### src/rtl/coproc_pkg.sv
// coproc_pkg: opcodes, FSM encoding, address limit and status bit layout shared with the coprocessor top level.
package coproc_pkg;
  localparam logic [2:0] OP_NOP         = 3'd0;
  localparam logic [2:0] OP_LOAD        = 3'd1;
  localparam logic [2:0] OP_STORE       = 3'd2;
  localparam logic [2:0] OP_ZOOM_IN_VP  = 3'd3;
  localparam logic [2:0] OP_ZOOM_IN_RP  = 3'd4;
  localparam logic [2:0] OP_ZOOM_OUT_MP = 3'd5;
  localparam logic [2:0] OP_ZOOM_OUT_VD = 3'd6;
  localparam logic [2:0] OP_RESET       = 3'd7;
  localparam int ADDR_MAX    = 76799;
  localparam int ST_ERROR    = 0;
  localparam int ST_ZOOM_MAX = 1;
  localparam int ST_ZOOM_MIN = 2;
  localparam int ST_TIMEOUT  = 3;
  typedef enum logic [2:0] {S_IDLE, S_SETUP, S_PULSE, S_WAIT_BUSY, S_WAIT_DONE, S_RESP} state_e;
  function automatic logic [3:0] mk_status(input logic timeout, input logic zoom_min,
                                           input logic zoom_max, input logic error);
    logic [3:0] s;
    s = '0;
    s[ST_TIMEOUT]  = timeout;
    s[ST_ZOOM_MIN] = zoom_min;
    s[ST_ZOOM_MAX] = zoom_max;
    s[ST_ERROR]    = error;
    return s;
  endfunction
endpackage

### src/rtl/coproc_cycle_timer.sv
// coproc_cycle_timer: loadable down-counter that saturates at zero and flags expiry.
module coproc_cycle_timer #(
  parameter int W = 8
) (
  input  logic         clk_100,
  input  logic         reset_n,
  input  logic         load,
  input  logic [W-1:0] load_val,
  output logic         expired
);
  logic [W-1:0] cnt_q;
  always_ff @(posedge clk_100) begin
    if (!reset_n) cnt_q <= '0;
    else if (load) cnt_q <= load_val;
    else if (cnt_q != '0) cnt_q <= cnt_q - W'(1);
  end
  assign expired = cnt_q == '0;
endmodule

### src/rtl/coproc_cmd_master.sv
// coproc_cmd_master: one-at-a-time command initiator driving the coprocessor pins and ENABLE pulse,
// tracking FLAG_DONE through busy/completion with timeout, and returning data/status.
module coproc_cmd_master
  import coproc_pkg::*;
#(
  parameter int PULSE_CYCLES = 4,
  parameter int BUSY_WINDOW  = 8,
  parameter int DONE_TIMEOUT = 2_000_000
) (
  input  logic        clk_100,
  input  logic        reset_n,
  input  logic        cmd_valid,
  output logic        cmd_ready,
  input  logic [2:0]  cmd_op,
  input  logic [16:0] cmd_addr,
  input  logic [7:0]  cmd_data,
  output logic        rsp_valid,
  input  logic        rsp_ready,
  output logic [7:0]  rsp_data,
  output logic [3:0]  rsp_status,
  output logic [2:0]  instruction,
  output logic [16:0] mem_addr,
  output logic [7:0]  data_in,
  output logic        enable_n,
  input  logic        flag_done,
  input  logic        flag_error,
  input  logic        flag_zoom_max,
  input  logic        flag_zoom_min,
  input  logic [7:0]  data_out
);
  localparam int WW = $clog2(BUSY_WINDOW + 1);
  localparam int DW = 21;
  state_e      state_q;
  logic        cmd_ready_q, rsp_valid_q, enable_n_q, seen_q;
  logic [7:0]  rsp_data_q, data_in_q;
  logic [3:0]  rsp_status_q;
  logic [2:0]  instr_q;
  logic [16:0] addr_q;
  logic        win_load, win_exp, tmo_load, tmo_exp;
  logic [DW-1:0] tmo_val;
  // Busy window runs from the first low ENABLE cycle through WAIT_BUSY.
  assign win_load = !(state_q inside {S_PULSE, S_WAIT_BUSY});
  // The second timer times the pulse, then is reloaded on the last pulse cycle for the done timeout.
  assign tmo_load = (state_q == S_PULSE) ? tmo_exp : state_q != S_WAIT_DONE;
  assign tmo_val  = (state_q == S_SETUP) ? DW'(PULSE_CYCLES - 1) : DW'(DONE_TIMEOUT - 1);
  coproc_cycle_timer #(.W(WW)) u_win (
    .clk_100(clk_100), .reset_n(reset_n), .load(win_load),
    .load_val(WW'(BUSY_WINDOW - 1)), .expired(win_exp)
  );
  coproc_cycle_timer #(.W(DW)) u_tmo (
    .clk_100(clk_100), .reset_n(reset_n), .load(tmo_load),
    .load_val(tmo_val), .expired(tmo_exp)
  );
  always_ff @(posedge clk_100) begin
    if (!reset_n) begin
      state_q      <= S_IDLE;
      cmd_ready_q  <= 1'b0;
      rsp_valid_q  <= 1'b0;
      enable_n_q   <= 1'b1;
      seen_q       <= 1'b0;
      rsp_data_q   <= '0;
      rsp_status_q <= '0;
      instr_q      <= '0;
      addr_q       <= '0;
      data_in_q    <= '0;
    end else begin
      case (state_q)
        S_IDLE: begin
          cmd_ready_q <= 1'b1;
          if (cmd_valid && cmd_ready_q) begin
            cmd_ready_q <= 1'b0;
            instr_q     <= cmd_op;
            addr_q      <= cmd_addr;
            data_in_q   <= cmd_data;
            if (cmd_op == OP_NOP) begin
              state_q      <= S_RESP;
              rsp_valid_q  <= 1'b1;
              rsp_data_q   <= '0;
              rsp_status_q <= '0;
            end else state_q <= S_SETUP;
          end
        end
        S_SETUP: begin
          enable_n_q <= 1'b0;
          seen_q     <= 1'b0;
          state_q    <= S_PULSE;
        end
        S_PULSE: begin
          if (!flag_done) seen_q <= 1'b1;
          if (tmo_exp) begin
            enable_n_q <= 1'b1;
            if (seen_q || !flag_done) state_q <= S_WAIT_DONE;
            else if (win_exp) begin
              state_q      <= S_RESP;
              rsp_valid_q  <= 1'b1;
              rsp_data_q   <= '0;
              rsp_status_q <= mk_status(1'b0, flag_zoom_min, flag_zoom_max, flag_error);
            end else state_q <= S_WAIT_BUSY;
          end
        end
        S_WAIT_BUSY: begin
          if (!flag_done) state_q <= S_WAIT_DONE;
          else if (win_exp) begin
            state_q      <= S_RESP;
            rsp_valid_q  <= 1'b1;
            rsp_data_q   <= '0;
            rsp_status_q <= mk_status(1'b0, flag_zoom_min, flag_zoom_max, flag_error);
          end
        end
        S_WAIT_DONE: begin
          if (flag_done) begin
            state_q      <= S_RESP;
            rsp_valid_q  <= 1'b1;
            rsp_data_q   <= (instr_q == OP_LOAD) ? data_out : 8'h00;
            rsp_status_q <= mk_status(1'b0, flag_zoom_min, flag_zoom_max, flag_error);
          end else if (tmo_exp) begin
            state_q      <= S_RESP;
            rsp_valid_q  <= 1'b1;
            rsp_data_q   <= '0;
            rsp_status_q <= mk_status(1'b1, 1'b0, 1'b0, 1'b0);
          end
        end
        S_RESP: begin
          if (rsp_ready) begin
            rsp_valid_q <= 1'b0;
            cmd_ready_q <= 1'b1;
            state_q     <= S_IDLE;
          end
        end
        default: state_q <= S_IDLE;
      endcase
    end
  end
  assign cmd_ready   = cmd_ready_q;
  assign rsp_valid   = rsp_valid_q;
  assign rsp_data    = rsp_data_q;
  assign rsp_status  = rsp_status_q;
  assign instruction = instr_q;
  assign mem_addr    = addr_q;
  assign data_in     = data_in_q;
  assign enable_n    = enable_n_q;
endmodule

### config.mk
export PLATFORM = ihp-sg13g2
export DESIGN_NAME = coproc_cmd_master
export DESIGN_NICKNAME = d
export VERILOG_FILES = /design/src/rtl/coproc_pkg.sv /design/src/rtl/coproc_cycle_timer.sv /design/src/rtl/coproc_cmd_master.sv
export SDC_FILE = /design/constraint.sdc
export NUM_CORES = 1
export LEC_CHECK = 0
export BUFFER_PORTS_ARGS = -buffer_cell sg13g2_buf_2
export CORE_UTILIZATION = 40
export CTS_BUF_LIST = sg13g2_buf_4 sg13g2_buf_8
export CTS_CLUSTER_SIZE = 6
export DETAILED_ROUTE_END_ITERATION = 8
export SLEW_MARGIN = 40
export SYNTH_ARGS = -nofsm -noshare
export SYNTH_HDL_FRONTEND = slang
export SYNTH_HIERARCHICAL = 1
export SYNTH_SLANG_ARGS = --single-unit
### constraint.sdc
create_clock -name clk_100 -period 2 [get_ports clk_100]
set_input_delay 0.6 -clock clk_100 [delete_from_list [all_inputs] [get_ports clk_100]]
set_output_delay 0.6 -clock clk_100 [all_outputs]
set_load 0.1 [all_outputs]
==> results of run 1 <==
==> synthesized netlist by cell type, types with 4 or more instances <==
| library cell | n | area [µm²] |
|---|---|---|
| xnor2_1 | 5 | 72.6 |
| or4_1 | 8 | 116 |
| dfrbpq_1 | 72 | 3530 |
| nor2b_1 | 10 | 90.7 |
| buf_2 | 7 | 63.5 |
| and2_1 | 4 | 36.3 |
| nor4_1 | 12 | 131 |
| a21oi_1 | 50 | 454 |
| nand4_1 | 7 | 76.2 |
| nand3_1 | 14 | 127 |
| nor3_1 | 12 | 109 |
| or2_1 | 7 | 63.5 |
| nand2_1 | 55 | 399 |
| buf_1 | 11 | 79.8 |
| o21ai_1 | 44 | 399 |
| a22oi_1 | 4 | 43.4 |
| inv_1 | 21 | 114 |
| nor2_1 | 17 | 123 |
| nand2b_1 | 33 | 299 |
==> worst max-delay path, cell delays in order, from the launching register on <==
cell and delay [ns]:
dfrbpq_1 0.22, or4_1 0.25, or4_1 0.24, nor2_1 0.14, inv_1 0.09, nand2_1 0.05
o21ai_1 0.05, nand2b_1 0.09, inv_1 0.06, nor2_1 0.15, buf_1 0.19, nand2_1 0.08
o21ai_1 0.05
==> repair_timing <==
item | in CTS | in global routing
endpoints found under the hold margin | 0 | 0
setup endpoints to repair | 0 | 1
hold buffers | 0 | 0
setup buffers | 0 | 0
gates resized for setup | 0 | 1
==> registers in the layout, summed over array words and instances, names as in the netlist <==
signal and flops:
cmd_ready 1, data_in 8, enable_n 1, instruction 3, mem_addr 17, rsp_data 8
rsp_status 4, rsp_valid 1, seen_q 1, state_q 3, u_tmo/cnt_q 21, u_win/cnt_q 4
==> stage by stage <==
| step | hold slack, ns | std cells |
|---|---|---|
| 6_report | 0.298 | 633 |
| 4_1_cts | 0.301 | 633 |
| 2_1_floorplan | 0.281 | 509 |
| 3_5_place_dp | 0.290 | 608 |
| 3_3_place_gp | 0.286 | 608 |
| 5_1_grt | 0.319 | 633 |
==> layer usage <==
metal | track usage | wire length (µm) | part of all wire | vias up
Metal1 | - | - | - | 1852
Metal2 | 0.178 | 7350 | 0.54 | 1477
Metal3 | 0.106 | 5900 | 0.43 | 77
Metal4 | 0 | 348 | 0.026 | 0
Metal5 | 0 | 0 | 0 | -
==> worst max-delay path by stage <==
| stage | cells after the start | start | to |
|---|---|---|---|
| after floorplan | 13 | u_tmo/cnt_q[12] | u_tmo/cnt_q[15] |
| after global placement | 9 | u_tmo/cnt_q[12] | rsp_status[1] |
| after detailed placement | 12 | u_tmo/cnt_q[12] | u_tmo/cnt_q[2] |
| after CTS | 12 | u_tmo/cnt_q[12] | u_tmo/cnt_q[2] |
| after global routing | 12 | u_tmo/cnt_q[12] | u_tmo/cnt_q[2] |
| final | 12 | u_tmo/cnt_q[13] | u_tmo/cnt_q[2] |
==> cell families (layout without fill, tap and decap cells) <==
group                     count (synthesis)  in the layout  share of synthesized area
and+or+nand+nor                         196            196                      0.266
AOI/OAI and AO/OA                       102            102                      0.139
DFF                                      72             72                      0.516
buffers and inverters                    43            167                     0.0525
xor gates and xnor gates                  8              8                     0.0170
other                                     4             86                    0.00425
muxes                                     2              2                    0.00531
==> final cells by class <==
| class | count | share of cell area |
|---|---|---|
| Sequential cell | 72 | 0.406 |
| Clock buffer | 17 | 0.0451 |
| Clock inverter | 8 | 0.00502 |
| Multi-Input combinational cell | 308 | 0.338 |
| Inverter | 22 | 0.0153 |
| Timing Repair Buffer | 120 | 0.118 |
| Tie cell | 86 | 0.0719 |
==> power groups by stage <==
stage | registers, mW | logic [mW] | clock network (mW)
finish | 2.59 | 1.68 | 1.01
global route | 2.63 | 1.83 | 1.11
CTS | 2.59 | 1.67 | 1.05
detailed placement | 2.61 | 1.67 | 0
global placement | 2.60 | 1.64 | 0
floorplan | 2.92 | 1.00 | 0
==> metrics.yaml, run 1 <==
layout_commonest_cell: "buf_2"
swShare: 0.320
finalSetupViolCount: 0
layout_common_cells: "buf_2, tiehi, dfrbpq_1"
slew_headroom: 0.841
dpl.hpwl_mm: 10.9
dr_total_vias: 3406
drt_iter0_drc: 163
syn_inst: 427
min_period_ns: 1.79
netlist_area_um2: 6840
core-area_um2: 16700
grt_pass1_wl_mm: 22.1
grt_max_degree: 17
cts_tree: "done"
end_kind: "register"
antenna_found_initial: 0
worstPathArrival_ns: 1.98
worst_hold_path.endpoint: "rsp_status[1]"
reg2reg_to: "u_tmo/cnt_q[2]"
path_clk_slew_ns: 0.03
gr-usage-all-layers: 0.0688
worstSetupStartpointType: "register"
power.density_nw_per_um2: 609
violations: "fanout limit"
critPathRequiredTime_ns: 2.19
io_pins: 87
grt_overflow: 0
worst_slack_ns: 0.210
total_power_mw: 5.29
synth_seq_cells: 72
cp_max_fo: 6
drive_above_1_share: 0.180
numPortBuffers: 86
viasPerCell: 5.38
clock.fmax_mhz: 559
h-tree-depth: 4
r2r_setup_slack_ns: 0.21
setup_tns_ns: 0
dpl-instance-area_um2: 8240
syn_to_final_growth_pct: 27.0
initial_core_util: 0.409
fanout_violations: 1
final_max_slew_viol_count: 0
die_h_um: 166
seq_area_frac_synth: 0.516
rsz0062_at_grt: "no"
stdcell_area_um2: 8680
finish.utilization: 0.519
path_class: "register to register"
switchingPower_mw: 1.69
leakagePower_nw: 539
routed_wl_mm: 13.6
wire_per_inst_um: 21.5
rows: 34
gp_congestion: 0.556
hold_start: "rsp_status[1]"
cap_violations: 0
n_antenna_cell: 0
worstRegToRegCells: 12
regArea_um2: 3530
worstMarginPinSlew_ns: 0.398
fp.dieW_um: 166
taps: 0
hp-class: "register to register"
worst_hold_path.num_cells: 2
cts_buffers: 17
place_ws_ns: 0.248
clock_latency_ns: 0.33
grt_pass1_vias: 3497
r2r-start: "u_tmo/cnt_q[13]"
avgSynthCellArea_um2: 16.0
detail_route.first_pass.iterations: 4
skew_ns: 0.00536
ant_nets: 0
nNetsFinal: 671
drc: 0
combPwrFrac: 0.318
power.internal_mw: 3.59
fillers: 977
p_clk_frac: 0.192
seqPwrFrac: 0.491
synth_ff_type: "dfrbpq_1"
final-hold-violation-count: 0
dieArea_um2: 27500
yosys_warnings: 5
multi_input_area_um2: 2930
status: "finished with violations"
clockBufferDepth: 2
irDropWorstVdd_mv: 8.31
cts-root-buf: "buf_4"
finalCritPeriodShare: 0.895
synth.distinct_cells: 38
clock_sinks: 72
No activity file was read; power rests on OpenSTA's default activity.
==> run 2: changes to the inputs <==
--- a/config.mk
+++ b/config.mk
@@ -10,6 +10,7 @@
 export CTS_BUF_LIST = sg13g2_buf_4 sg13g2_buf_8
 export CTS_CLUSTER_SIZE = 6
 export DETAILED_ROUTE_END_ITERATION = 8
+export REMOVE_ABC_BUFFERS = 1
 export SLEW_MARGIN = 40
 export SYNTH_ARGS = -nofsm -noshare
 export SYNTH_HDL_FRONTEND = slang
==> run 2 against run 1 <==
  * The flow still finishes with violations (fanout limit)
  * Combinational power barely moved
  * Core utilization rose by 0.13 points
  * Fmax fell by 1.9%
  * Sequential power barely moved
  * Sequential cell count did not move
  * Count of clock-buffer cells in the layout did not move
  * Cell count rose by 0.47%
  * Power fell by 0.28%
  * Via count fell by 1.1%
==> metrics.yaml, run 2 (same netlist as run 1, synthesis figures left out) <==
clock_latency_ns: 0.33  # about the same
largest_reg_flops: 21  # unchanged
clockBufferDepth: 2  # unchanged
grt_pass1_vias: 3643  # +4.2%
critPathRequiredTime_ns: 2.19  # about the same
metal2Wirelength_mm: 6.94  # -5.6%
crit_start: "u_tmo/cnt_q[12]"
fanout_violations: 1  # unchanged
place_ws_ns: 0.211  # -0.0362 ns
cts_tree: "done"
rows: 34  # unchanged
io_pins: 87  # unchanged
swShare: 0.318  # -0.00254
fillers: 1004  # +2.8%
finalSetupViolCount: 0  # unchanged
syn_to_final_growth_pct: 27.3
drive_above_1_share: 0.179  # -0.000850
clock_sinks: 72  # unchanged
worstSetupStartpointType: "register"
drt_iter0_drc: 169  # +3.7%
path_class: "register to register"
power.density_nw_per_um2: 606  # -0.53%
regArea_um2: 3530  # unchanged
cts_buffers: 17  # unchanged
fp.dieW_um: 166  # unchanged
layout_commonest_cell: "buf_2"
clock.fmax_mhz: 548  # -1.9%
highest_layer: "Metal4"
r2r_setup_slack_ns: 0.18  # -0.04 ns
detail_route.first_pass.iterations: 4  # unchanged
worstPathArrival_ns: 2.02  # +0.04 ns
hold_start: "rsp_status[1]"
layout_common_cells: "buf_2, tiehi, dfrbpq_1"
setup_tns_ns: 0  # unchanged
grt_pass1_wl_mm: 21.8  # -1.5%
dpl.hpwl_mm: 10.5  # -4.2%
final_max_slew_viol_count: 0  # unchanged
antenna_found_initial: 0  # unchanged
status: "finished with violations"
slew_headroom: 0.846  # +0.00445
n_antenna_cell: 0  # unchanged
gp_congestion: 0.550  # -1.1%
combPwrFrac: 0.316  # -0.002
finalCritPeriodShare: 0.912  # +0.0175
routed_wl_mm: 13.2  # -3.0%
power.internal_mw: 3.60  # about the same
nNetsFinal: 674  # +0.45%
cts-root-buf: "buf_4"
wl_metal4_um: 207  # -41%
drc: 0  # unchanged
wl_metal3_mm: 6.05  # +2.5%
numPortBuffers: 86  # unchanged
taps: 0  # unchanged
final-hold-violation-count: 0  # unchanged
largest_register: "u_tmo/cnt_q"
grt_overflow: 0  # unchanged
violations: "fanout limit"
die_h_um: 166  # unchanged
hp-class: "register to register"
end_kind: "register"
ant_nets: 0  # unchanged
seqPwrFrac: 0.490  # about the same
switchingPower_mw: 1.68  # -1.1%
cp_max_fo: 8  # +2
grt_max_degree: 17  # unchanged
r2r-start: "u_tmo/cnt_q[12]"
h-tree-depth: 4  # unchanged
path_clk_slew_ns: 0.04  # about the same
worstMarginPinSlew_ns: 0.387  # -0.0112 ns
dr_total_vias: 3367  # -1.1%
skew_ns: 0.00822  # +0.00286 ns
rsz0062_at_grt: "no"
viasPerCell: 5.29  # -1.6%
cap_violations: 0  # unchanged
core-area_um2: 16700  # unchanged
wire_per_inst_um: 20.7  # -3.4%
leakagePower_nw: 534  # -0.97%
dieArea_um2: 27500  # unchanged
min_period_ns: 1.82  # +0.0351 ns
initial_core_util: 0.409  # unchanged
p_clk_frac: 0.193  # about the same
gr-usage-all-layers: 0.0672  # -0.00160
multi_input_area_um2: 2930  # unchanged
irDropWorstVdd_mv: 17.1  # +110%
worst_slack_ns: 0.175  # -0.0351 ns
run 2: cell types whose count changed in the layout (fill, tap and decap cells not counted), sizes merged:
cell  change
buf       +3
run 2: critical path, cell delays in order (launching register included):
cell,delay (ns)
dfrbpq_1,0.22
or4_1,0.25
or4_1,0.23
nor2_1,0.14
inv_1,0.09
nand2_1,0.04
o21ai_1,0.05
nand2b_1,0.12
buf_1,0.19
buf_1,0.16
nor3_1,0.07
nor4_1,0.13
run 2: layer usage:
metal / GRT usage / vias to the layer above
Metal4: 0 / 0
Metal2: 0.161 / 1473
Metal1: - / 1853
Metal5: 0 / -
Metal3: 0.113 / 41
run 2: final timing paths:
check	depth (start not counted)	endpoint
max reg2reg	11	u_tmo/cnt_q[5]
min	2	rsp_status[1]
max	11	u_tmo/cnt_q[5]
min reg2reg	2	rsp_status[1]
run 2: power groups by stage:
stage                     Combinational (mW)  Clock, mW  Sequential [mW]
after floorplan                        0.879          0             2.94
after global placement                  1.64          0             2.59
after detailed placement                1.66          0             2.60
after CTS                               1.66       1.05             2.58
after global routing                    1.83       1.11             2.62
final                                   1.67       1.02             2.59
run 2: what timing repair did:
item | 4_1_cts | 5_1_grt
hold buffers | 0 | 0
endpoints found under the setup margin | 0 | 5
setup buffers | 0 | 0
gates resized for setup | 0 | 1
run 2: through the flow:
step                      hold WS (ns)   util  power, mW  cell area [µm²]  instances
after floorplan                  0.281      -       3.82             7210        488
after global placement           0.284  0.494       4.23             8260        611
after detailed placement         0.290  0.494       4.26             8260        611
after CTS                        0.300  0.520       5.29             8690        636
after global routing             0.324  0.521       5.56             8700        636
final                            0.295  0.521       5.27             8700        636
run 2: area by class of cell:
cell class | count | area share
clock inverter | 8 | 0.00500
tie | 86 | 0.0717
multi-input combinational | 308 | 0.337
timing repair buffer | 123 | 0.121
sequential | 72 | 0.405
inverter | 22 | 0.0152
clock buffer | 17 | 0.0450
